==> src/rtl/bounce_decoder.sv <==
// Loop-back monitor for a bouncing one-hot walker: decodes position/direction, locks to the
// sequence, counts end-of-travel reversals and flags malformed or out-of-order samples.
module bounce_decoder #(
   parameter int WIDTH = 8,
   parameter int PW    = 3,
   parameter int CNT_W = 16
) (
   input  logic             clk,
   input  logic             reset,
   input  logic             sample_en,
   input  logic             clear,
   input  logic [WIDTH-1:0] q_in,
   output logic [PW-1:0]    pos,
   output logic             pos_valid,
   output logic             dir,
   output logic             locked,
   output logic             err,
   output logic [1:0]       err_code,
   output logic [CNT_W-1:0] bounce_cnt,
   output logic [CNT_W-1:0] err_cnt
);

   // Encoding chosen so locked and dir are plain state-register bits.
   typedef enum logic [1:0] {
      SYNC = 2'b00,
      UP   = 2'b01,
      DOWN = 2'b11
   } state_t;

   localparam logic [1:0] E_NOT_ONEHOT = 2'd1;
   localparam logic [1:0] E_SEQUENCE   = 2'd2;
   localparam logic [1:0] E_STALL      = 2'd3;

   state_t            state, state_n;
   logic [PW-1:0]     idx, pos_n;
   logic              onehot, pos_valid_n, err_n, bump_n;
   logic [1:0]        code_n;
   int                idx_i, pos_i;

   assign locked = state[0];
   assign dir    = state[1];

   always_comb begin
      idx = '0;
      for (int i = 0; i < WIDTH; i++) begin
         if (q_in[i]) idx = PW'(i);
      end
      onehot = (q_in != '0) && ((q_in & (q_in - WIDTH'(1))) == '0);
      idx_i  = int'(idx);
      pos_i  = int'(pos);
   end

   always_comb begin
      state_n     = state;
      pos_n       = pos;
      pos_valid_n = pos_valid;
      err_n       = 1'b0;
      code_n      = err_code;
      bump_n      = 1'b0;
      if (sample_en) begin
         if (!onehot) begin
            state_n     = SYNC;
            pos_valid_n = 1'b0;
            err_n       = 1'b1;
            code_n      = E_NOT_ONEHOT;
         end else begin
            pos_n       = idx;
            pos_valid_n = 1'b1;
            case (state)
               SYNC: begin
                  if (!pos_valid) begin
                     if (idx_i == 0)              state_n = UP;
                     else if (idx_i == WIDTH - 1) state_n = DOWN;
                  end else if (idx_i == pos_i + 1) begin
                     state_n = (idx_i == WIDTH - 1) ? DOWN : UP;
                  end else if (idx_i == pos_i - 1) begin
                     state_n = (idx_i == 0) ? UP : DOWN;
                  end else if (idx_i == pos_i) begin
                     err_n  = 1'b1;
                     code_n = E_STALL;
                  end
               end
               UP, DOWN: begin
                  if ((state == UP && idx_i == pos_i + 1) ||
                      (state == DOWN && idx_i == pos_i - 1)) begin
                     if (state == UP && idx_i == WIDTH - 1) begin
                        state_n = DOWN;
                        bump_n  = 1'b1;
                     end else if (state == DOWN && idx_i == 0) begin
                        state_n = UP;
                        bump_n  = 1'b1;
                     end
                  end else begin
                     state_n = SYNC;
                     err_n   = 1'b1;
                     code_n  = (idx_i == pos_i) ? E_STALL : E_SEQUENCE;
                  end
               end
               default: state_n = SYNC;
            endcase
         end
      end
   end

   always_ff @(posedge clk or posedge reset) begin
      if (reset) begin
         state      <= SYNC;
         pos        <= '0;
         pos_valid  <= 1'b0;
         err        <= 1'b0;
         err_code   <= 2'd0;
         bounce_cnt <= '0;
         err_cnt    <= '0;
      end else begin
         state     <= state_n;
         pos       <= pos_n;
         pos_valid <= pos_valid_n;
         err       <= err_n;
         // clear wins over any same-cycle counter or code update.
         if (clear) begin
            err_code   <= 2'd0;
            bounce_cnt <= '0;
            err_cnt    <= '0;
         end else begin
            err_code <= code_n;
            if (bump_n && bounce_cnt != '1) bounce_cnt <= bounce_cnt + CNT_W'(1);
            if (err_n && err_cnt != '1)     err_cnt    <= err_cnt + CNT_W'(1);
         end
      end
   end

endmodule

==> config.mk <==
export PLATFORM = ihp-sg13g2
export DESIGN_NAME = bounce_decoder
export DESIGN_NICKNAME = d
export VERILOG_FILES = /design/src/rtl/bounce_decoder.sv
export SDC_FILE = /design/constraint.sdc
export NUM_CORES = 1
export LEC_CHECK = 0
export BUFFER_PORTS_ARGS = -buffer_cell sg13g2_buf_4
export CAP_MARGIN = 20
export CORE_AREA = 25 25 131 134
export CTS_CLUSTER_DIAMETER = 120
export DETAILED_ROUTE_END_ITERATION = 7
export DIE_AREA = 0 0 156 159
export HOLD_SLACK_MARGIN = 0.12
export PLACE_DENSITY = 0.76
export SLEW_MARGIN = 15
export SYNTH_ARGS = -nofsm -noshare
export SYNTH_HDL_FRONTEND = slang
export SYNTH_SLANG_ARGS = --single-unit
==> constraint.sdc <==
create_clock -name clk -period 1.9 [get_ports clk]
set_clock_uncertainty 0.2 [all_clocks]
set_input_delay 0.19 -clock clk [delete_from_list [all_inputs] [get_ports clk]]
set_output_delay 0.19 -clock clk [all_outputs]
set_load 0.02 [all_outputs]
-- After elaboration in Yosys (flattened, before gate mapping)
Index checks and enable logic that the tools add are counted.
- flip-flop bits (word level): 41
- input port bits: 12
- output and inout port bits: 41
- word-level logic and storage cells: 97
- add/sub/neg operators: 5
- equal/unequal tests: 17
- multiplexer cells: 48
- bitwise gates (word level): 1
- reduce and logical (&&, ||, !) cells: 19
- operators by type and width (operator ; number):
    $mux 16 ; 4
    $mux 2 ; 19
    $add 16x1->16 const B ; 2
    $logic_not 32->1 ; 1
    $ne 16x16->1 const B ; 2
    $ne 4x4->1 const B ; 5
    $mux 3 ; 6
    $mux 1 ; 16
    $ne 5x5->1 const B ; 3
    $and 8x8->8 ; 1
    $logic_not 8->1 ; 1
    $pmux 2 s2 ; 2
    $reduce_bool 8->1 ; 1
    $sub 8x1->8 const B ; 1
    $logic_and 1x1->1 ; 7
    $reduce_and 7->1 ; 1
    $reduce_bool 2->1 ; 3
    $add 3x1->4 const B ; 1
    $eq 3x4->1 ; 1
    $eq 4x4->1 ; 1
    $ne 4x1->1 const B ; 1
    $reduce_and 4->1 ; 1
    $sub 3x1->4 const B ; 1
    $eq 3x1->1 const B ; 1
    other kinds (8) ; 8

-- Longest topological paths before layout
Gate-level depths: netlist (run 1).
- depth in word-level cells: 18
- gate-level depth with buffers: 11
- depth with buffers taken out: 7

-- Least setup slack after synthesis (run 1)
No wires, ideal clock.
- path kind: input to register
- start: input q_in[7]
- end: register bounce_cnt[12]
- setup time: 122 ps
- arrival: 1391 ps
- data required time: 1578 ps
- setup slack: 187 ps
- cell stages on the path: 10
- buffers on the path: 3
- cell sequence: buf_8 > or2_1 > buf_8 > nor4_2 > a21oi_2 > nor4_2 > nand4_1 > buf_4 > nor4_2 > mux2_1
- word-level cells in the longest chain between the ends: 11
- RTL lines (what ; line ; text):
    from (decl) ; 12 ; input logic [WIDTH-1:0] q_in,
    branches (longest 7 deep; another with $sub 8x1->8) ; n/a ;
    $mux 1 (*) ; 61 ; if (!onehot) begin
    $mux 1 (*) ; 60 ; if (sample_en) begin
    $logic_and 1x1->1 (*) ; 126 ; if (bump_n && bounce_cnt != '1) bounce_cnt <= bounce_cnt + CNT_W'(1);
    $reduce_bool 2->1 (no line) (*) ; n/a ;
    to (signal assigned) ; 126 ;
    to (decl) ; 19 ; output logic [CNT_W-1:0] bounce_cnt,
Every way passes the cells marked *.
A chain may end at the register's enable or synchronous reset.

-- Worst setup path in the final report (run 1)
- start: register pos[0]
- end: register err_cnt[8]
- word-level cells in the longest chain between the ends: 10
- RTL lines (what ; line ; text):
    from (decl) ; 13 ; output logic [PW-1:0] pos,
    from (signal assigned) ; 116 ; pos <= pos_n;
    $sub 3x1->4 (tied with other cells) ; 76, 85 ;
    $eq 4x4->1 (tied with other cells) ; 76, 85 ;
    $mux 1 (tied with other cells) ; 76 ; end else if (idx_i == pos_i - 1) begin
    $mux 1 / $logic_or 1x1->1 (equally long branches) ; 74, 84 ;
    $mux 1 (on tied branches) ; 71, 84 ;
    $pmux 1 s2 (*) ; 69 ; case (state)
    $mux 1 (*) ; 61 ;
    $mux 1 (*) ; 60 ;
    $logic_and 1x1->1 (*) ; 127 ; if (err_n && err_cnt != '1) err_cnt <= err_cnt + CNT_W'(1);
    $reduce_bool 2->1 (no line) (*) ; n/a ;
    to (signal assigned) ; 127 ;
    to (decl) ; 20 ; output logic [CNT_W-1:0] err_cnt
Mark *: on every way between the ends. The rest lies on a longest branch, timed or not.

==> key figures, run 1 <==
Timing
  – Fin. max-slew vios: 0
  – Hold WS: between 0.1 and 0.15 ns
  – Final Hold Viols: 0
  – Setup violators final: 0
  – Max_slew headroom: between 80% and 90%
  – Final min period: between 1.5 and 2 ns
  – Setup_tns: 0 ns
  – RSZ-0062 raised after global routing: no
  – Fin crit share: 93.77%
  – Max-fanout violation count: 0
  – Fmax: about 560 MHz
  – Slew at the pin closest to its max-slew limit: about 0.27 ns

Place
  – Routability cong.: ~0.50
  – Placed Area: ~0.0063 sq mm
  – Input/output buffers: 52
  – HPWL after DPL: roughly 8800 microns

Cells and area
  – Fill count: between 600 and 700
  – Layout cell share with drive strength beyond 1: 17.52%
  – Most frequent cells in the layout: 62 x buf_4, 56 x nor2_1, 41 x dfrbpq_1
  – Most common cell after layout, fill and taps aside: buf_4
  – Final Net Count: 475
  – Final core occ: around three fifths
  – N_diodes: 0
  – Design area: around 0.0066 sq mm
  – Area delta synth->final: 19.84%

Synth
  – Synth top area cells: dfrbpq_1 37%, mux2_1 8.6%, nor2_1 7.4%
  – Cell taking the most area after synthesis: dfrbpq_1
  – Mapped Cells: roughly 380
  – Synthesized cell area: around 0.0055 sq mm
  – Yosys reg bits: ~40
  – Synth cell types: 33
  – Synth Net Count: roughly 390
  – Average size of a mapped cell: ~15 sq um
  – Ys Warns: 1
  – Sequential share of the synthesized area: around 37%
  – Top cell type's share of synthesized area: a little under two fifths

Worst hold path
  – Hold EP: bounce_cnt[14]
  – Hold WC Path Type: flop to flop
  – Worst Hold Depth: 2
  – Hold wc startpoint: bounce_cnt[14]

Setup path
  – WP buf/inv: 2
  – CP Max Fanout: 7
  – Reg-to-reg endpoint: err_cnt[8]
  – CP startpoint: pos[0]
  – Slowest CP cell: dfrbpq_1
  – Critical R2R Launch: pos[0]
  – Startpoint type of the worst setup path: flop
  – Critical path, cell by cell: and2_1 -> nand4_1 -> nand3_1 -> or3_1 -> nand3_1 -> buf_1 -> buf_1 -> a22oi_1 -> mux2_1
  – R2r worst-path depth: 9
  – Flop-to-flop setup slack: roughly 0.12 ns
  – Req. time, crit path: around 1.8 ns
  – WS Path Type: flop to flop
  – Crit path arrival time: around 1.7 ns
  – CP peak stage delay: a little under 0.3 ns
  – Delay-heaviest family, CP: simple AND/OR/NAND/NOR gates
  – CP Capture Type: flop

Routing
  – Drt total wl: between 10000 and 15000 microns
  – Via/cell ratio: between 6 and 7
  – Routed length on Metal4: around 440 microns
  – Detailed Routing Iterations Pass 1: 4
  – Metal2 Routed Length: between 6000 and 7000 microns
  – DR WL/cell: around 24 microns
  – Vias: a little under 3k
  – Residual DRC: 0
  – Routed Antenna Nets: 0
  – First DRT Iteration DRCs: 190
  – Routed length on Metal3: ~4400 microns

GRT
  – Largest net degree at the start of global routing: 9
  – Total track usage: under 10%
  – First-pass GRT wire length: ~19000 microns
  – Initial antenna violation count: 0
  – Vias in the first global route: around 2.9k
  – Grt ovf: 0

Clock network
  – Clock tree root driver cell: buf_4
  – CTS tree: done
  – Clk slew on worst S/H paths: ~0.05 ns
  – Sink Count: 41
  – H-tree depth: 3
  – Number of CTS-inserted buffers: 9
  – Clock latency on the worst-skew pair: roughly 0.23 ns
  – Max Root-Sink Buffers: 2

Floorplan
  – Die X: ~160 microns
  – Rows: 28
  – Tap cell count: 0
  – IO Count: 53
  – Die area: about 0.025 sq mm
  – Initial Utilization: between 40% and 50%
  – Core area: about 0.011 sq mm
  – Die H: approximately 160 microns

Flow run
  – Max Cap Viol: 0

Power
  – PD cells: about 290 mW/mm^2
  – Power Total: about 1.9 mW
  – Pleak: around 320 nW
  – Worst VDD drop: around 2.4 mV

Status
  – Outcome: finished clean
==> flip-flops by register name (all words and copies together) (netlist names) <==
| signal | count |
|---|---|
| state | 2 |
| err_code | 2 |
| pos | 3 |
| bounce_cnt | 16 |
| err | 1 |
| err_cnt | 16 |
| pos_valid | 1 |
==> logic make-up after synthesis <==
group,share of synthesized area [%]
simple gates,36.86
compound gates,10.01
buf+inv,6.703
flops,36.73
mux,8.627
xor+xnor,1.062
==> how the worst max path moves through the flow <==
stage,end,slack [ns],cells past startpoint
after floorplan,bounce_cnt[12],0.19,10
after CTS,bounce_cnt[13],0.11,7
final,err_cnt[8],0.12,9
after global placement,err_cnt[3],0.04,10
after detailed placement,bounce_cnt[13],0.03,10
after global routing,err_cnt[11],0.02,9
==> cell type report <==
class                      count  area [sq um]  share of cell area [%]
multi-input combinational    292          3094                   47.20
sequential                    41          2009                   30.65
timing repair buffer          98          1168                   17.83
clock buffer                   9         130.6                   1.993
inverter                      21         114.3                   1.744
clock inverter                 7         38.10                  0.5814
==> worst min-delay path: stages, from the launching register on <==
cell,delay [ns]
dfrbpq_1,0.21
inv_1,0.04
a221oi_1,0.06
==> cell usage after synthesis (all sizes together) <==
master  count
dfrbpq     41
xnor2       3
xor2        1
and4        4
a22oi      12
and3        8
nand2      19
a21oi      13
nand4      11
a221oi     10
and2       12
or4         4
o21ai       8
or3         4
nand2b      6
nor3       32
nor2b      21
inv        21
nand3      13
a21o        6
nor2       58
mux2       26
or2        11
buf        22
nor4       10
==> power by group <==
group          internal (mW)  switching, mW
Sequential              1.18         0.0234
Combinational          0.110          0.162
Clock                  0.185          0.208
==> stage by stage <==
step           worst slack, ns  std cells
3_5_place_dp           0.02627        445
2_1_floorplan           0.1868        376
3_3_place_gp           0.03961        445
4_1_cts                 0.1055        466
6_report                0.1184        468
5_1_grt                0.02117        468
==> per-layer routing <==
metal   share of wire (%)  track usage, %  vias to the layer above
Metal4                3.9         0.07199                        0
Metal1                  -               -                     1539
Metal5                  0               0                        -
Metal3                 39           8.948                       84
Metal2                 58           17.91                     1322
==> repair_timing <==
| action | 4_1_cts | 5_1_grt |
|---|---|---|
| endpoints found under the hold margin | 11 | 0 |
| endpoints found under the setup margin | 0 | 2 |
| setup buffers | 0 | 2 |
| hold buffers | 5 | 0 |
| resized for setup | 0 | 0 |
(Power assumes the default switching activity.)
==> inputs of run 2 (changes only) <==
REMOVE_ABC_BUFFERS = 1   (was default)
==> key figures, run 2 (synthesized netlist as in run 1, its figures left out) <==
GRT
  – Vias in the first global route: 2982 (+1.4%)
  – Total track usage: 6.337% (-0.16 points)
  – Largest net degree at the start of global routing: 9 (unchanged)
  – Grt ovf: 0 (unchanged)
  – Initial antenna violation count: 0 (unchanged)
  – First-pass GRT wire length: 18530 microns (-1.4%)

Routing
  – Residual DRC: 0 (unchanged)
  – Drt total wl: 11420 microns (+0.64%)
  – Routed Antenna Nets: 0 (unchanged)
  – DR WL/cell: 24.30 microns (+0.21%)
  – First DRT Iteration DRCs: 226 (+19%)
  – Detailed Routing Iterations Pass 1: 4 (unchanged)
  – Via/cell ratio: 6.296 (about the same)
  – Vias: 2959 (+0.48%)

Floorplan
  – Die X: 156 microns (unchanged)
  – Die area: 0.02480 sq mm (unchanged)
  – IO Count: 53 (unchanged)
  – Rows: 28 (unchanged)
  – Core area: 0.01113 sq mm (unchanged)
  – Die H: 159 microns (unchanged)
  – Tap cell count: 0 (unchanged)
  – Initial Utilization: 49.15% (unchanged)

Cells and area
  – Fill count: 626 (-2.0%)
  – Most frequent cells in the layout: 65 x buf_4, 56 x nor2_1, 41 x dfrbpq_1
  – Layout cell share with drive strength beyond 1: 17.66% (+0.14 points)
  – Area delta synth->final: 20.01%
  – Final core occ: 58.99% (+0.082 points)
  – N_diodes: 0 (unchanged)
  – Non-filler instance count after layout: 470 (+0.43%)
  – Biggest regs: bounce_cnt (16), err_cnt (16), pos (3)
  – Design area: 0.006563 sq mm (+0.14%)
  – Final Net Count: 477 (+0.42%)
  – Most common cell after layout, fill and taps aside: buf_4

Setup path
  – Req. time, crit path: 1.81 ns (about the same)
  – Startpoint type of the worst setup path: primary input
  – CP Max Fanout: 8 (+1)
  – Flop-to-flop setup slack: 0.16 ns (+0.04 ns)
  – Reg-to-reg endpoint: bounce_cnt[6]
  – Critical R2R Launch: pos[1]
  – Crit path arrival time: 1.74 ns (+0.05 ns)
  – R2r worst-path depth: 8 (-1)
  – CP Capture Type: flop
  – WS Path Type: primary input to flop

Timing
  – Setup violators final: 0 (unchanged)
  – Max-fanout violation count: 0 (unchanged)
  – Final Hold Viols: 0 (unchanged)
  – RSZ-0062 raised after global routing: no
  – Slew at the pin closest to its max-slew limit: 0.3094 ns (+0.03743 ns)
  – Fin. max-slew vios: 0 (unchanged)
  – Setup WS post-layout: 0.06461 ns (-0.05379 ns)
  – Hold WS: 0.1466 ns (+0.007803 ns)
  – Fmax: 544.8 MHz (-2.9%)
  – Fin crit share: 96.60% (+2.8 points)
  – Setup_tns: 0 ns (unchanged)
  – Final min period: 1.835 ns (+0.05379 ns)
  – Max_slew headroom: 87.66% (-1.5 points)

Power
  – Power Total: 1.872 mW (-0.10%)
  – PD cells: 285.2 mW/mm^2 (-0.24%)
  – Psw: 0.3891 mW (-1.1%)
  – Logic pwr share: 14.8% (+0.3 points)
  – Pleak: 317.9 nW (+0.62%)
  – Sequential fraction of design power: 64.4% (about the same)
  – Sw frac: 20.78% (-0.20 points)
  – Clk pwr share: 20.8% (-0.2 points)
  – P_int: 1.483 mW (+0.15%)
  – Worst VDD drop: 3.546 mV (+45%)

Place
  – Pre-CTS setup slack: -0.03712 ns (-0.06339 ns)
  – Routability cong.: 0.5066 (+2.2%)
  – Placed Area: 0.006305 sq mm (+0.38%)
  – HPWL after DPL: 9023 microns (+2.2%)
  – Input/output buffers: 52 (unchanged)
  – Post-Place Cells: 448 (+0.67%)

Clock network
  – Max Root-Sink Buffers: 2 (unchanged)
  – Clk slew on worst S/H paths: 0.05 ns (about the same)
  – H-tree depth: 3 (unchanged)
  – Sink Count: 41 (unchanged)
  – Clock tree root driver cell: buf_4
  – CTS tree: done
  – Clock latency on the worst-skew pair: 0.23 ns (about the same)
  – Number of CTS-inserted buffers: 9 (unchanged)

Flow run
  – Max Cap Viol: 0 (unchanged)

Worst hold path
  – Hold WC Path Type: primary input to async pin

Status
  – Outcome: finished clean
-- run 2: final cells by class --
cell class	instances	area [sq um]	share of cell area, %
multi-input cells	292	3094	47.14
clock buffers	9	130.6	1.991
inverters	21	114.3	1.742
repair buffers	100	1178	17.94
clock inverters	7	38.10	0.5806
flip-flops and latches	41	2009	30.61
-- run 2: metal layers --
layer	GRT usage (%)	wire length (microns)
Metal5	0	0
Metal2	15.82	6023
Metal4	0.03600	267
Metal3	10.06	5131
-- run 2: what timing repair did --
item                       in CTS  in global routing
hold buffers                    4                  0
hold endpoints to repair       10                  0
setup endpoints to repair       0                  8
resized for setup               0                  1
setup buffers                   0                  2
-- run 2: worst max path at each step --
stage,from,endpoint,slack [ns]
2_1_floorplan,pos[1],bounce_cnt[10],-0.05
3_3_place_gp,q_in[4],bounce_cnt[8],0.04
3_5_place_dp,q_in[4],bounce_cnt[6],-0.04
4_1_cts,q_in[5],bounce_cnt[10],0.05
5_1_grt,q_in[5],bounce_cnt[6],0.001
6_report,q_in[5],bounce_cnt[6],0.06
-- run 2: worst max-delay path, cell delays in order --
cell and delay, ns:
buf_4 0.07, dlygate4sd3_1 0.37, or4_1 0.17, nor2_1 0.11, a21oi_1 0.10, nand3_1 0.08
nand3_1 0.11, buf_2 0.16, nor3_1 0.17, mux2_1 0.20
-- run 2: power groups by stage --
| stage | combinational [mW] | clock (mW) | sequential, mW |
|---|---|---|---|
| after CTS | 0.276 | 0.400 | 1.21 |
| after floorplan | 0.134 | 0 | 1.23 |
| after detailed placement | 0.271 | 0 | 1.22 |
| after global placement | 0.265 | 0 | 1.22 |
| final | 0.277 | 0.389 | 1.21 |
| after global routing | 0.306 | 0.437 | 1.21 |
==> inputs of run 3 (changes only) <==
BUFFER_PORTS_ARGS = -buffer_cell sg13g2_buf_1   (was -buffer_cell sg13g2_buf_4)
==> key figures, run 3 (synthesized netlist as in run 1, its figures left out) <==
GRT
  – Grt ovf: 0 (unchanged)
  – GR peak layer: Metal2
  – Largest net degree at the start of global routing: 9 (unchanged)
  – Metal4 Track Usage GR: 0% (-0.036 points)
  – Initial antenna violation count: 0 (unchanged)
  – Routing usage on Metal2: 15.95% (+0.13 points)
  – Total track usage: 6.182% (-0.16 points)
  – First-pass GRT wire length: 17880 microns (-3.5%)
  – Vias in the first global route: 2852 (-4.4%)
  – Metal3 usage: 9.433% (-0.63 points)

Timing
  – Slew at the pin closest to its max-slew limit: 0.3010 ns (-0.008363 ns)
  – RSZ-0062 raised after global routing: no
  – Max-fanout violation count: 0 (unchanged)
  – Setup_tns: 0 ns (unchanged)
  – Final min period: 1.730 ns (-0.1055 ns)
  – Max_slew headroom: 88.00% (+0.33 points)
  – Setup WS post-layout: 0.1701 ns (+0.1055 ns)
  – Fin. max-slew vios: 0 (unchanged)
  – Hold WS: 0.1441 ns (-0.002541 ns)
  – Fmax: 578.1 MHz (+6.1%)
  – Setup violators final: 0 (unchanged)
  – Fin crit share: 91.05% (-5.6 points)
  – Final Hold Viols: 0 (unchanged)

Clock network
  – H-tree depth: 3 (unchanged)
  – CTS tree: done
  – Clock latency on the worst-skew pair: 0.23 ns (about the same)
  – Clk slew on worst S/H paths: 0.04 ns (about the same)
  – Sink Count: 41 (unchanged)
  – CTS resizes: 0 (unchanged)
  – Number of CTS-inserted buffers: 9 (unchanged)
  – Clock tree root driver cell: buf_4
  – Max Root-Sink Buffers: 2 (unchanged)
  – Post-CTS setup buffer count: 0 (unchanged)

Power
  – Pleak: 326.4 nW (+2.7%)
  – PD cells: 296.9 mW/mm^2 (+4.1%)
  – Sequential fraction of design power: 65.2% (+0.8 points)
  – Clk pwr share: 21.1% (+0.3 points)
  – P_int: 1.462 mW (-1.4%)
  – Worst VDD drop: 5.399 mV (+52%)
  – Logic pwr share: 13.6% (-1.2 points)
  – Sw frac: 20.86% (+0.073 points)
  – Psw: 0.3854 mW (-0.93%)

Floorplan
  – Die area: 0.02480 sq mm (unchanged)
  – Tap cell count: 0 (unchanged)
  – Rows: 28 (unchanged)
  – Core area: 0.01113 sq mm (unchanged)
  – Die H: 159 microns (unchanged)
  – Die X: 156 microns (unchanged)
  – Initial Utilization: 49.15% (unchanged)
  – IO Count: 53 (unchanged)

Setup path
  – Startpoint type of the worst setup path: flop
  – WS Path Type: flop to flop
  – CP peak stage delay: 0.25 ns (-0.12 ns)
  – WP buf/inv: 3 (unchanged)
  – Slowest CP cell: dfrbpq_1
  – Req. time, crit path: 1.81 ns (about the same)
  – Crit-path most repeated cell: nand3_1
  – Crit path arrival time: 1.64 ns (-0.10 ns)
  – Critical path, cell by cell: inv_1 -> mux2_1 -> nand3_1 -> nand3_1 -> nand3_1 -> buf_4 -> buf_2 -> a22oi_1 -> mux2_1
  – Delay-heaviest family, CP: buffers and inverters
  – CP Capture Type: flop
  – CP Max Fanout: 8 (unchanged)

Routing
  – Drt total wl: 11040 microns (-3.4%)
  – Routed length on Metal3: 4977 microns (-3.0%)
  – Detailed Routing Iterations Pass 1: 4 (unchanged)
  – Routed Antenna Nets: 0 (unchanged)
  – Via/cell ratio: 6.158 (-2.2%)
  – Vias: 2919 (-1.4%)
  – Metal2 Routed Length: 5768 microns (-4.2%)
  – Residual DRC: 0 (unchanged)
  – DR WL/cell: 23.29 microns (-4.2%)
  – First DRT Iteration DRCs: 258 (+14%)
  – Routed length on Metal4: 294 microns (+10%)

Cells and area
  – Biggest regs: bounce_cnt (16), err_cnt (16), pos (3)
  – N_diodes: 0 (unchanged)
  – Most frequent cells in the layout: 88 x buf_1, 56 x nor2_1, 41 x dfrbpq_1
  – Most common cell after layout, fill and taps aside: buf_1
  – Layout cell share with drive strength beyond 1: 7.173% (-10 points)
  – Non-filler instance count after layout: 474 (+0.85%)
  – Area delta synth->final: 13.80%
  – Final Net Count: 481 (+0.84%)

Worst hold path
  – Hold WC Path Type: flop to flop

Place
  – HPWL after DPL: 8931 microns (-1.0%)
  – Input/output buffers: 52 (unchanged)
  – Post-Place Cells: 454 (+1.3%)
  – Pre-CTS setup slack: -0.01287 ns (+0.02426 ns)
  – Routability cong.: 0.5130 (+1.3%)

Status
  – Outcome: finished clean

Flow run
  – Max Cap Viol: 0 (unchanged)
## run 3: cell types whose count changed in the layout (fill, tap and decap cells not counted), sizes merged
cell / change
buf: +4
## run 3: final timing paths
kind,from,endpoint,slack [ns],cells past startpoint
setup / recovery,pos[2],err_cnt[4],0.17,9
hold / removal,bounce_cnt[14],bounce_cnt[14],0.14,2
setup reg to reg,pos[2],err_cnt[4],0.17,9
hold reg to reg,bounce_cnt[14],bounce_cnt[14],0.14,2
max in group asynchronous,reset,bounce_cnt[9],0.59,5
min in group asynchronous,reset,err_code[1],0.48,3
## run 3: repair_timing
action / CTS / global route
hold buffers: 4 / 0
hold endpoints to repair: 8 / 0
setup endpoints to repair: 0 / 0
## run 3: routing by layer
layer / vias to the layer above / part of all wire (%)
Metal1: 1552 / -
Metal2: 1304 / 52
Metal3: 63 / 45
Metal4: 0 / 2.7
Metal5: - / 0
## run 3: cell type report
type	count	area [sq um]
Clock buffer	9	130.6
Multi-Input combinational cell	292	3094
Inverter	21	114.3
Sequential cell	41	2009
Timing Repair Buffer	104	838.3
Fill cell	646	4903
Clock inverter	7	38.10
## run 3: stage by stage
step	total power, mW	utilization [%]	cell area, sq um
2_1_floorplan	1.362	-	5216
3_3_place_gp	1.461	53.83	5989
3_5_place_dp	1.468	53.83	5989
4_1_cts	1.862	55.94	6223
5_1_grt	1.938	55.94	6223
6_report	1.848	55.94	6223
## run 3: tightest hold or removal path, delay by kind of cell (launching register included)
| family | cells | cell delay, ns |
|---|---|---|
| DFF | 1 | 0.21 |
| AOI/OAI and AO/OA | 1 | 0.06 |
| buffers and inverters | 1 | 0.04 |
## run 3: power groups by stage
stage | sequential (mW) | combinational [mW] | clock [mW]
finish | 1.21 | 0.252 | 0.390
global route | 1.21 | 0.282 | 0.449
CTS | 1.21 | 0.253 | 0.404
detailed placement | 1.22 | 0.247 | 0
global placement | 1.22 | 0.241 | 0
floorplan | 1.23 | 0.134 | 0
